--- config.mk ---
export PLATFORM = asap7
export DESIGN_NAME = button_conditioner
export DESIGN_NICKNAME = d
export VERILOG_FILES = /design/src/rtl/button_conditioner.sv
export SDC_FILE = /design/constraint.sdc
export NUM_CORES = 1
export LEC_CHECK = 0
export ABC_AREA = 0
export BUFFER_PORTS_ARGS = -buffer_cell BUFx2_ASAP7_75t_R
export CAP_MARGIN = 20
export CORE_MARGIN = 1
export CORE_UTILIZATION = 38
export CORNER = BC
export DETAILED_ROUTE_END_ITERATION = 8
export PLACE_DENSITY = 0.53
export SYNTH_ARGS = -nofsm -noshare
export SYNTH_HDL_FRONTEND = slang
export SYNTH_SLANG_ARGS = --single-unit
--- constraint.sdc ---
# times in ps, capacitances in fF
create_clock -name Clk -period 479 [get_ports Clk]
set_clock_uncertainty 20 [all_clocks]
set_input_delay 71.85 -clock Clk [delete_from_list [all_inputs] [get_ports Clk]]
set_output_delay 71.85 -clock Clk [all_outputs]
set_load 10 [all_outputs]
--- src/rtl/button_conditioner.sv ---
`default_nettype none
// ============================================================================
//  Module      : button_conditioner
//  Description : Multi-channel push-button conditioner. Each channel
//                synchronises a raw asynchronous button, debounces it into a
//                clean level and produces single-cycle press, release,
//                auto-repeat and strobe (press | repeat) events.
//  Revision    : 1.0 - initial release
// ============================================================================
module button_conditioner #(
  parameter int WIDTH           = 4,
  parameter int DEBOUNCE_CYCLES = 500000,
  parameter int REPEAT_EN       = 1,
  parameter int REPEAT_DELAY    = 25000000,
  parameter int REPEAT_PERIOD   = 5000000
) (
  input  logic             Clk,
  input  logic             Reset,
  input  logic [WIDTH-1:0] BTN,
  output logic [WIDTH-1:0] Level,
  output logic [WIDTH-1:0] Press,
  output logic [WIDTH-1:0] Release,
  output logic [WIDTH-1:0] Repeat,
  output logic [WIDTH-1:0] Strobe
);

  // Debounce counter only has to reach D-1, so ceil(log2(D)) bits suffice.
  localparam int DB_W    = (DEBOUNCE_CYCLES > 1) ? $clog2(DEBOUNCE_CYCLES) : 1;
  localparam int REP_MAX = (REPEAT_DELAY > REPEAT_PERIOD) ? REPEAT_DELAY : REPEAT_PERIOD;
  localparam int REP_W   = (REP_MAX > 1) ? $clog2(REP_MAX) : 1;

  localparam logic [DB_W-1:0]  DB_LAST     = DB_W'(DEBOUNCE_CYCLES - 1);
  localparam logic [REP_W-1:0] DELAY_LAST  = REP_W'(REPEAT_DELAY - 1);
  localparam logic [REP_W-1:0] PERIOD_LAST = REP_W'(REPEAT_PERIOD - 1);
  localparam bit               REP_ON      = (REPEAT_EN != 0);

  typedef enum logic [1:0] {
    ST_IDLE  = 2'd0,
    ST_DELAY = 2'd1,
    ST_RPT   = 2'd2
  } rep_state_t;

  genvar ch;
  generate
    for (ch = 0; ch < WIDTH; ch++) begin : g_chan
      logic             s1;
      logic             s2;
      logic             level_q;
      logic             press_q;
      logic             release_q;
      logic             repeat_q;
      logic             strobe_q;
      logic [DB_W-1:0]  db_cnt;
      logic [DB_W-1:0]  db_cnt_nxt;
      logic             level_nxt;
      logic             press_nxt;
      logic             release_nxt;
      logic             repeat_nxt;
      logic [REP_W-1:0] rep_cnt;
      logic [REP_W-1:0] rep_cnt_nxt;
      rep_state_t       state;
      rep_state_t       state_nxt;

      // Debounce: any sample agreeing with the current level restarts qualification.
      always_comb begin
        level_nxt   = level_q;
        db_cnt_nxt  = '0;
        press_nxt   = 1'b0;
        release_nxt = 1'b0;
        if (s2 != level_q) begin
          if (db_cnt == DB_LAST) begin
            level_nxt   = s2;
            press_nxt   = s2;
            release_nxt = ~s2;
          end else begin
            db_cnt_nxt = db_cnt + 1'b1;
          end
        end
      end

      // Repeat FSM next state: a release always wins over a terminal count.
      always_comb begin
        state_nxt   = state;
        rep_cnt_nxt = '0;
        repeat_nxt  = 1'b0;
        case (state)
          ST_IDLE: begin
            if (press_nxt && REP_ON) begin
              state_nxt = ST_DELAY;
            end
          end
          ST_DELAY: begin
            if (release_nxt) begin
              state_nxt = ST_IDLE;
            end else if (rep_cnt == DELAY_LAST) begin
              repeat_nxt = 1'b1;
              state_nxt  = ST_RPT;
            end else begin
              rep_cnt_nxt = rep_cnt + 1'b1;
            end
          end
          ST_RPT: begin
            if (release_nxt) begin
              state_nxt = ST_IDLE;
            end else if (rep_cnt == PERIOD_LAST) begin
              repeat_nxt = 1'b1;
            end else begin
              rep_cnt_nxt = rep_cnt + 1'b1;
            end
          end
          default: begin
            state_nxt = ST_IDLE;
          end
        endcase
      end

      // Synchroniser, debounced level and registered event pulses.
      always_ff @(posedge Clk or posedge Reset) begin
        if (Reset) begin
          s1        <= 1'b0;
          s2        <= 1'b0;
          level_q   <= 1'b0;
          db_cnt    <= '0;
          press_q   <= 1'b0;
          release_q <= 1'b0;
          repeat_q  <= 1'b0;
          strobe_q  <= 1'b0;
        end else begin
          s1        <= BTN[ch];
          s2        <= s1;
          level_q   <= level_nxt;
          db_cnt    <= db_cnt_nxt;
          press_q   <= press_nxt;
          release_q <= release_nxt;
          repeat_q  <= repeat_nxt;
          strobe_q  <= press_nxt | repeat_nxt;
        end
      end

      // Repeat FSM state and repeat counter.
      always_ff @(posedge Clk or posedge Reset) begin
        if (Reset) begin
          state   <= ST_IDLE;
          rep_cnt <= '0;
        end else begin
          state   <= state_nxt;
          rep_cnt <= rep_cnt_nxt;
        end
      end

      assign Level[ch]   = level_q;
      assign Press[ch]   = press_q;
      assign Release[ch] = release_q;
      assign Repeat[ch]  = repeat_q;
      assign Strobe[ch]  = strobe_q;
    end
  endgenerate

endmodule
`default_nettype wire
==> results of run 1 <==
[worst max path at each step]
stage	start	endpoint	slack, ps	cells past startpoint
floorplan	g_chan[3].rep_cnt[0]$_DFF_PP0_	g_chan[3].rep_cnt[24]$_DFF_PP0_	176	9
global placement	g_chan[3].rep_cnt[0]$_DFF_PP0_	g_chan[3].rep_cnt[24]$_DFF_PP0_	160	6
detailed placement	g_chan[3].rep_cnt[0]$_DFF_PP0_	g_chan[3].rep_cnt[24]$_DFF_PP0_	158	6
CTS	g_chan[3].rep_cnt[0]$_DFF_PP0_	g_chan[3].rep_cnt[24]$_DFF_PP0_	155	6
global route	g_chan[3].rep_cnt[0]$_DFF_PP0_	g_chan[3].rep_cnt[24]$_DFF_PP0_	146	6
finish	g_chan[3].rep_cnt[0]$_DFF_PP0_	g_chan[3].rep_cnt[24]$_DFF_PP0_	153	6
[final cells by class]
cell class	count	area, µm²
fill	1991	220
timing repair buffer	44	3.57
multi-input combinational	653	64.3
clock buffer	46	6.91
sequential	212	80.4
inverter	74	3.28
tap	146	4.26
tie	212	9.27
[cell usage in the layout, fill, tap and decap left out, types with 22 or more instances in the layout]
cell type	count
OR2x2	56
TIEHIx1	212
BUFx8	34
BUFx2	48
NAND2x1	112
AND4x1	22
INVx1	73
OR3x1	64
DFFASRHQNx1	212
AND3x1	140
OAI21x1	36
NOR2x1	24
OR4x1	40
AND2x2	46
XOR2x2	34
[power breakdown]
group | switching, µW | internal, µW
clock network | 237 | 358
registers | 5.63 | 376
logic | 36.4 | 11.1
total | 279 | 745
[metrics by stage]
step / instances / total power [µW] / setup slack, ps / hold slack, ps / cell area [µm²]
floorplan: 1196 / 429 / 176 / 10.8 / 161
global placement: 1325 / 435 / 160 / 10.9 / 164
detailed placement: 1327 / 435 / 158 / 11.5 / 164
CTS: 1387 / 1040 / 155 / 7.22 / 172
global route: 1387 / 1060 / 146 / 6.52 / 172
finish: 1387 / 1020 / 153 / 10.5 / 172
[per-layer routing]
layer  share of wire [%]  track usage, %  routed length [µm]  vias up
M1                     -               -                   -     3621
M2                    43            14.9                1060     5485
M3                    49            12.2                1190      289
M4                   5.1            1.45                 124       53
M5                   2.9            1.30                  70        0
M6                     0               0                   0        0
M7                     0               0                   0        -
[flip-flops by register name (all words and copies together), names as in the netlist]
name	flops
g_chan.release_q	4
g_chan.repeat_q	4
g_chan.s2	4
g_chan.db_cnt	76
g_chan.level_q	4
g_chan.rep_cnt	100
g_chan.s1	4
g_chan.strobe_q	4
g_chan.state	8
g_chan.press_q	4
[repair_timing]
item,in CTS,in global routing
endpoints found under the setup margin,0,0
hold endpoints to repair,34,0
hold buffers,14,0
[worst register-to-register path, stage by stage, from the launching register on]
cell and delay (ps):
DFFASRHQNx1 54, OR5x1 50, OR5x1 54, OR5x1 58
OR4x1 36, XOR2x2 27, AND2x4 13
[kinds of logic after synthesis]
logic type	Yosys count	share of synthesized area, %
buffers and inverters	119	4.34
AOI/OAI and AO/OA	69	5.21
xor gates and xnor gates	43	4.56
DFF	212	53.1
and+or+nand+nor	541	32.7
other	1	0.0289
==> results.json, run 1 <==
{
  "status": "complete, no violations",
  "yosys_most_used_dff": "DFFASRHQNx1",
  "drc": 0,
  "path_delay_family": "simple AND/OR/NAND/NOR gates",
  "crit_path_end_kind": "register",
  "p_leak_uw": 0.0750,
  "finalWirelength_um": 2440,
  "synthCells": 985,
  "htreeDepth": 1,
  "power_density_nw_per_um2": 5950,
  "timing.final.crit_share_pct": 68.1,
  "grt_first_pass_wirelength_um": 4060,
  "yosys_warnings": 1,
  "worstPathArrival_ps": 366,
  "cp_max_fo": 8,
  "synth_area_leaders": "DFFASRHQNx1 (53%), AND3x1 (8.1%), NAND2x1 (6.5%)",
  "finalSetupTns_ps": 0,
  "vias": 9448,
  "fmax_mhz": 3060,
  "grt_pass1_vias": 8740,
  "hold_violations": 0,
  "ys_top_cells_by_count": "DFFASRHQNx1 (212), AND3x1 (140), NAND2x1 (112), INVx1 (74), OR3x1 (64)",
  "dp_hpwl_um": 1640,
  "post-cts-setup-buffer-count": 0,
  "ys_types": 28,
  "slowest_delay_ps": 57,
  "grt_max_degree": 97,
  "dieArea_um2": 482,
  "crit_top_cell": "OR5x1",
  "antenna_cells": 0,
  "avgSynthCellArea_um2": 0.154,
  "ys_seq_elements": 212,
  "rr_endpoint": "g_chan[3].rep_cnt[24]$_DFF_PP0_",
  "cap_violations": 0,
  "worstPathCellList": "OR5x1 -> OR5x1 -> OR5x1 -> OR4x1 -> XOR2x2 -> AND2x4",
  "clkLatencyLatePin_ps": 74,
  "grt.total_usage_pct": 6.11,
  "hold_class": "in2async",
  "cts_made_buffers": 26,
  "cts_buffer_depth": 3,
  "slowest_stage": "OR5x1",
  "synth_top_area_cell": "DFFASRHQNx1",
  "cp_num_buf_inv": 0,
  "fp.dieH_um": 22.0,
  "syn-cell-area_um2": 151,
  "place.gp.congestion": 0.522,
  "layout-drive-gt1-share_pct": 20.5,
  "drv_slew": 0,
  "synth_top_area_share_pct": 53.1,
  "start_util_pct": 38.6,
  "ys_seq_area_share_pct": 53.1,
  "cts_root_buf": "BUFx4",
  "finalSetupViolCount": 0,
  "critical_path_class": "reg2reg",
  "clk_pin_slew_ps": 12,
  "relSlewSlack_pct": 0.747,
  "async_reset_ff_share_pct": 100,
  "io_buffers": 25,
  "period_minus_slack_ps": 326,
  "synth_most_common_cell": "DFFASRHQNx1",
  "ios": 26,
  "drt_first_iter_violations": 247,
  "antenna_left": 0,
  "fin_util_pct": 43.9,
  "r2r-start": "g_chan[3].rep_cnt[0]$_DFF_PP0_",
  "ir_drop_mv": 2.54,
  "grt_overflow": 0,
  "post_cts_resized": 0,
  "critical_path.startpoint_type": "register",
  "rsz0062_at_grt": "false",
  "cts.sinks": 212,
  "worst_pin_slew_ps": 318,
  "dr.pass1.iters": 3,
  "critPathRequiredTime_ps": 518,
  "num-nets-final": 1229,
  "vias_per_cell": 6.81,
  "post_drt_wl_per_cell_um": 1.76,
  "fp-row-count": 73,
  "area_growth_pct": 13.7,
  "cts_tree": "done",
  "rrSetupSlack_ps": 153,
  "worstRegToRegCells": 6,
  "die_w_um": 22.0,
  "coreArea_um2": 392
}
Power figures use the tool's default switching activity.
==> run 2: changes to the inputs <==
--- a/config.mk
+++ b/config.mk
@@ -5,7 +5,7 @@
 export SDC_FILE = /design/constraint.sdc
 export NUM_CORES = 1
 export LEC_CHECK = 0
-export ABC_AREA = 0
+export ABC_AREA = 1
 export BUFFER_PORTS_ARGS = -buffer_cell BUFx2_ASAP7_75t_R
 export CAP_MARGIN = 20
 export CORE_MARGIN = 1
==> constraint.sdc (replaced) <==
# times in ps, capacitances in fF
create_clock -name Clk -period 264 [get_ports Clk]
set_clock_uncertainty 20 [all_clocks]
set_input_delay 39.6 -clock Clk [delete_from_list [all_inputs] [get_ports Clk]]
set_output_delay 39.6 -clock Clk [all_outputs]
set_load 10 [all_outputs]
==> run 2 against run 1 <==
  * Die area up 24%
  * Cell area up 24%
  * Global-route usage up 0.12 points
  * Critical path depth up 3
  * Count of clock-buffer cells in the layout down 26
  * Utilization down 0.83 points
  * Hold slack worse by 5.8 ps
  * Cell count up 28%
  * First-iteration DRC count down 43%
  * Fmax up 30%
  * Largest cell class is now multi-input gates
==> results.json, run 2 <==
{
  "status": "complete, no violations",
  "worstPathArrival_ps": 279,
  "area_growth_pct": 11.4,
  "finalSetupTns_ps": 0,
  "grt_pass1_vias": 10600,
  "grt_first_pass_wirelength_um": 5010,
  "synth_top_area_cell": "DFFASRHQNx1",
  "htreeDepth": 1,
  "dp.cells": 1730,
  "coreArea_um2": 496,
  "ys_top_cells_by_count": "DFFASRHQNx1 (212), INVx1 (186), NOR2x1 (184), NAND2x1 (175), AOI21x1 (77)",
  "yosys_most_used_dff": "DFFASRHQNx1",
  "vias": 11100,
  "drv_slew": 0,
  "ys_seq_elements": 212,
  "m3WireLength_um": 1480,
  "fp.dieH_um": 24.5,
  "start_util_pct": 38.7,
  "crit_top_cell": "NOR2x2",
  "largest_reg_flops": 100,
  "hold_class": "in2async",
  "critical_path.startpoint_type": "register",
  "vias_per_cell": 6.26,
  "dp_hpwl_um": 2200,
  "m2_length_um": 1310,
  "stdcell_count": 1778,
  "num-nets-final": 1612,
  "worstPathCellList": "NOR2x2 -> NAND3x2 -> NOR2x2 -> NAND2x2 -> NOR2x2 -> NOR2x2 -> NOR2x2 -> BUFx6f -> NOR2x2",
  "ys_seq_area_share_pct": 41.9,
  "grt_max_degree": 36,
  "critPathRequiredTime_ps": 292,
  "cts_root_buf": "BUFx8",
  "power_density_nw_per_um2": 8180,
  "top_regs": "g_chan.rep_cnt (100), g_chan.db_cnt (76), g_chan.state (8)",
  "async_reset_ff_share_pct": 100,
  "finalSetupViolCount": 0,
  "critical_path_class": "reg2reg",
  "post_drt_wl_per_cell_um": 1.67,
  "layout-drive-gt1-share_pct": 21.0,
  "cp.depth": 9,
  "drc": 0,
  "antenna_left": 0,
  "synth_most_common_cell": "DFFASRHQNx1",
  "cts_tree": "done",
  "relSlewSlack_pct": 74.4,
  "timing.final.crit_share_pct": 95.1,
  "synthCells": 1339,
  "die_w_um": 24.5,
  "period_minus_slack_ps": 251,
  "ios": 26,
  "top_register": "g_chan.rep_cnt",
  "m4_length_um": 128,
  "ys_types": 34,
  "cts.sinks": 212,
  "synth_area_leaders": "DFFASRHQNx1 (42%), NOR2x1 (8.4%), NAND2x1 (8.0%)",
  "path_delay_family": "simple AND/OR/NAND/NOR gates",
  "cp_num_buf_inv": 1,
  "avgSynthCellArea_um2": 0.143,
  "grt_overflow": 0,
  "cts_made_buffers": 14,
  "clk_pin_slew_ps": 18,
  "antenna_cells": 0,
  "fp-row-count": 82,
  "post_cts_resized": 0,
  "synth_top_area_share_pct": 41.9,
  "dieArea_um2": 599,
  "drt_first_iter_violations": 142,
  "finalWirelength_um": 2970,
  "cap_violations": 0,
  "dr.pass1.iters": 4,
  "cts_buffer_depth": 3,
  "place.gp.congestion": 0.545,
  "syn-cell-area_um2": 192,
  "fillers": 2549,
  "rsz0062_at_grt": "false",
  "cp_max_fo": 7,
  "worst_pin_slew_ps": 82.0,
  "yosys_warnings": 1,
  "hold_violations": 0,
  "clkLatencyLatePin_ps": 65,
  "io_buffers": 25,
  "fmax_mhz": 3980,
  "slowest_delay_ps": 52,
  "ir_drop_mv": 4.66,
  "worstRegToRegCells": 9,
  "grt.total_usage_pct": 6.23,
  "crit_path_end_kind": "register",
  "final_cell_mix": "DFFASRHQNx1 (212), TIEHIx1 (212), INVx1 (185), NOR2x1 (184), NAND2x1 (175)",
  "p_leak_uw": 0.0984,
  "slowest_stage": "DFFASRHQNx1",
  "timing.hold.ws_ps": 4.65
}
run 2: report_power, final:
group / internal (µW) / leakage [µW] / total (µW) / switching, µW
logic: 24.9 / 0.0722 / 102 / 76.7
registers: 679 / 0.0213 / 688 / 8.33
clock network: 509 / 0.00494 / 959 / 450
total: 1210 / 0.0984 / 1750 / 535
run 2: final cells by class:
class                           instances  area [µm²]  area share, %
Timing Repair Buffer                   81        7.07           3.31
Tap cell                              164        4.78           2.24
Multi-Input combinational cell        885        98.0           45.9
Clock buffer                           20        4.84           2.26
Clock inverter                          4       0.335          0.157
Sequential cell                       212        80.4           37.6
Inverter                              200        9.04           4.23
Tie cell                              212        9.27           4.34
run 2: path summary, 6_finish.rpt:
kind	end	from	slack (ps)
worst max register to register	g_chan[3].rep_cnt[16]$_DFF_PP0_	g_chan[3].rep_cnt[0]$_DFF_PP0_	13
worst min register to register	g_chan[0].s2$_DFF_PP0_	g_chan[0].s1$_DFF_PP0_	10
worst max-delay path	g_chan[3].rep_cnt[16]$_DFF_PP0_	g_chan[3].rep_cnt[0]$_DFF_PP0_	13
max in group asynchronous	g_chan[3].db_cnt[7]$_DFF_PP0_	Reset	152
min in group Clk	g_chan[0].s2$_DFF_PP0_	g_chan[0].s1$_DFF_PP0_	10
worst min-delay path	g_chan[1].rep_cnt[16]$_DFF_PP0_	Reset	5
run 2: metal layers:
| layer | GRT usage (%) | share of wire (%) |
|---|---|---|
| M6 | 0 | 0 |
| M4 | 1.07 | 4.3 |
| M2 | 15.2 | 44 |
| M3 | 12.9 | 50 |
| M5 | 1.13 | 1.8 |
| M7 | 0 | 0 |
run 2: per-stage QoR:
step / cell area (µm²) / total power [µW] / setup WS [ps] / utilization [%]
after detailed placement: 207 / 799 / 17.2 / 41.7
after global routing: 214 / 1810 / 3.78 / 43.1
after CTS: 214 / 1770 / 13.1 / 43.1
final: 214 / 1750 / 12.9 / 43.1
after floorplan: 201 / 782 / 8.16 / -
after global placement: 207 / 799 / 18.9 / 41.7
run 2: kinds of logic after synthesis:
group / count (synthesis) / synth area share (%)
and+or+nand+nor: 650 / 35.5
xor gates and xnor gates: 77 / 6.44
buffers and inverters: 241 / 7.01
other: 1 / 0.0228
DFF: 212 / 41.9
AOI/OAI and AO/OA: 158 / 9.10
run 2: worst reg2reg max path, stage delays in order (launching register included):
cell	delay [ps]
DFFASRHQNx1	52
NOR2x2	21
NAND3x2	26
NOR2x2	17
NAND2x2	15
NOR2x2	13
NOR2x2	11
NOR2x2	24
BUFx6f	28
NOR2x2	10
run 2: timing repair:
item,in CTS,in global routing
hold endpoints to repair,45,0
setup buffers,0,0
endpoints found under the setup margin,0,0
hold buffers,24,0
==> run 3: changes to the inputs <==
--- a/config.mk
+++ b/config.mk
@@ -12,7 +12,6 @@
 export CORE_UTILIZATION = 38
 export CORNER = BC
 export DETAILED_ROUTE_END_ITERATION = 8
-export PLACE_DENSITY = 0.53
 export SYNTH_ARGS = -nofsm -noshare
 export SYNTH_HDL_FRONTEND = slang
 export SYNTH_SLANG_ARGS = --single-unit
==> run 3 against run 2 <==
  * Routed wire length is 4.0% lower
  * Die area stayed put
  * Utilization up 0.10 points
  * First-iteration DRC count rose by 71%
  * Non-clock buffer count fell by 3
  * Combinational power barely moved
  * Cell count down 0.17%
  * Fmax up 0.57%
  * Hold slack got worse by 2.8 ps
  * Via count shrank 0.22%
  * Largest power group unchanged
  * Highest routed layer unchanged
==> results.json, run 3 (synthesis gave the netlist of run 2 again) <==
{
  "clkLatencyLatePin_ps": 65,
  "coreArea_um2": 496,
  "cts_tree": "done",
  "htreeDepth": 1,
  "cts_buffer_depth": 3,
  "period_minus_slack_ps": 250,
  "drt_first_iter_violations": 243,
  "crit_path_end_kind": "register",
  "vias_per_cell": 6.26,
  "critPathRequiredTime_ps": 292,
  "timing.final.crit_share_pct": 94.6,
  "hold_violations": 0,
  "grt_first_pass_wirelength_um": 4920,
  "grt_pass1_vias": 10600,
  "slowest_stage": "DFFASRHQNx1",
  "worstPathCellList": "NOR2x2 -> NAND2x2 -> INVx2 -> NAND3x1 -> NOR2x2 -> AOI21x1 -> NAND2x2 -> BUFx3 -> AOI21x1",
  "critical_path_class": "reg2reg",
  "combPwrFrac_pct": 5.5,
  "dieArea_um2": 599,
  "rsz0062_at_grt": "false",
  "p_leak_uw": 0.0990,
  "power_density_nw_per_um2": 8450,
  "die_w_um": 24.5,
  "clkPwrFrac_pct": 56.5,
  "layout-drive-gt1-share_pct": 20.9,
  "dr.pass1.iters": 3,
  "grt.total_usage_pct": 6.02,
  "grt_max_degree": 48,
  "swShare_pct": 29.3,
  "critical_path.startpoint_type": "register",
  "ios": 26,
  "cts_made_buffers": 14,
  "fin_ws_ps": 14.4,
  "dp_hpwl_um": 2130,
  "clk_pin_slew_ps": 19,
  "finalSetupViolCount": 0,
  "stdcell_count": 1775,
  "post_cts_resized": 0,
  "cap_violations": 0,
  "cts_root_buf": "BUFx8",
  "finalWirelength_um": 2850,
  "drv_slew": 0,
  "area_growth_pct": 11.6,
  "fp.dieH_um": 24.5,
  "place.gp.congestion": 0.543,
  "p_seq_share_pct": 38.0,
  "largest_reg_flops": 100,
  "top_register": "g_chan.rep_cnt",
  "worst_pin_slew_ps": 115,
  "start_util_pct": 38.7,
  "grt_overflow": 0,
  "antenna_left": 0,
  "cts.sinks": 212,
  "relSlewSlack_pct": 64.1,
  "num-nets-final": 1609,
  "post-place-ws_ps": 19.5,
  "hold_class": "in2async",
  "antenna_cells": 0,
  "post_drt_wl_per_cell_um": 1.61,
  "status": "complete, no violations",
  "finalSetupTns_ps": 0,
  "post-cts-setup-buffer-count": 0,
  "fp-row-count": 82,
  "io_buffers": 25,
  "ir_drop_mv": 4.76,
  "top_regs": "g_chan.rep_cnt (100), g_chan.db_cnt (76), g_chan.state (8)",
  "vias": 11100,
  "worstPathArrival_ps": 278,
  "fmax_mhz": 4010,
  "final_cell_mix": "DFFASRHQNx1 (212), TIEHIx1 (212), INVx1 (185), NOR2x1 (184), NAND2x1 (175)",
  "intPower_uw": 1280,
  "drc": 0,
  "slowest_delay_ps": 53,
  "fillers": 2521,
  "dp.cells": 1728,
  "switchingPower_uw": 530,
  "cp_max_fo": 8
}
==> run 3: cell types whose count changed in the layout (fill, tap and decap cells not counted), sizes merged <==
| cell | previous run | this run |
|---|---|---|
| BUF | 101 | 99 |
| INV | 204 | 202 |
| CKINVDC | 0 | 1 |
==> run 3: what timing repair did <==
item,in CTS,in global routing
hold buffers,23,0
endpoints found under the setup margin,0,0
endpoints found under the hold margin,34,0
==> run 3: power by group through the flow <==
stage / sequential, µW / combinational, µW / clock, µW
floorplan: 704 / 77.5 / 0
global placement: 704 / 91.5 / 0
detailed placement: 705 / 92.0 / 0
CTS: 688 / 99.5 / 1050
global route: 687 / 108 / 1080
finish: 687 / 99.3 / 1020
==> run 3: final timing paths <==
path                                          startpoint                               to  slack, ps  cells past startpoint
min in group Clk                  g_chan[3].s1$_DFF_PP0_           g_chan[3].s2$_DFF_PP0_          9                      1
min reg2reg                       g_chan[3].s1$_DFF_PP0_           g_chan[3].s2$_DFF_PP0_          9                      1
max reg2reg                g_chan[0].db_cnt[0]$_DFF_PP0_  g_chan[0].rep_cnt[21]$_DFF_PP0_         14                      9
max in group asynchronous                          Reset   g_chan[1].db_cnt[14]$_DFF_PP0_        170                      5
max                        g_chan[0].db_cnt[0]$_DFF_PP0_  g_chan[0].rep_cnt[21]$_DFF_PP0_         14                      9
min                                                Reset    g_chan[0].db_cnt[7]$_DFF_PP0_          2                      5
==> run 3: per-stage QoR <==
stage / cell area, µm² / hold WS (ps) / util (%) / total power [µW]
detailed placement: 207 / 11.5 / 41.6 / 797
global placement: 207 / 11.7 / 41.6 / 796
CTS: 214 / 4.75 / 43.2 / 1840
floorplan: 201 / 9.63 / - / 782
global route: 214 / 3.06 / 43.2 / 1880
finish: 214 / 1.86 / 43.2 / 1810
==> run 3: cell type report <==
cell class | count | area, µm² | share of cell area [%]
well taps | 164 | 4.78 | 2.23
repair buffers | 78 | 6.82 | 3.19
flip-flops and latches | 212 | 80.4 | 37.5
tie cells | 212 | 9.27 | 4.33
multi-input cells | 885 | 98.0 | 45.8
inverters | 200 | 9.04 | 4.22
clock buffers | 21 | 5.44 | 2.54
clock inverters | 3 | 0.481 | 0.225
==> run 3: critical path, delay by kind of cell, from the launching register on <==
| kind | cells | cell delay (ps) |
|---|---|---|
| flip-flops | 1 | 53 |
| buffers and inverters | 2 | 35 |
| AO/OA/AOI/OAI | 2 | 30 |
| AND/OR/NAND/NOR | 5 | 89 |
==> run 3: routing by layer <==
metal,share of wire (%),vias up,wire [µm],global-route usage (%)
M5,1.9,0,53,1.15
M1,-,4454,-,-
M7,0,-,0,0
M3,50,226,1440,12.5
M4,4.3,41,123,0.941
M2,43,6382,1240,14.7
M6,0,0,0,0
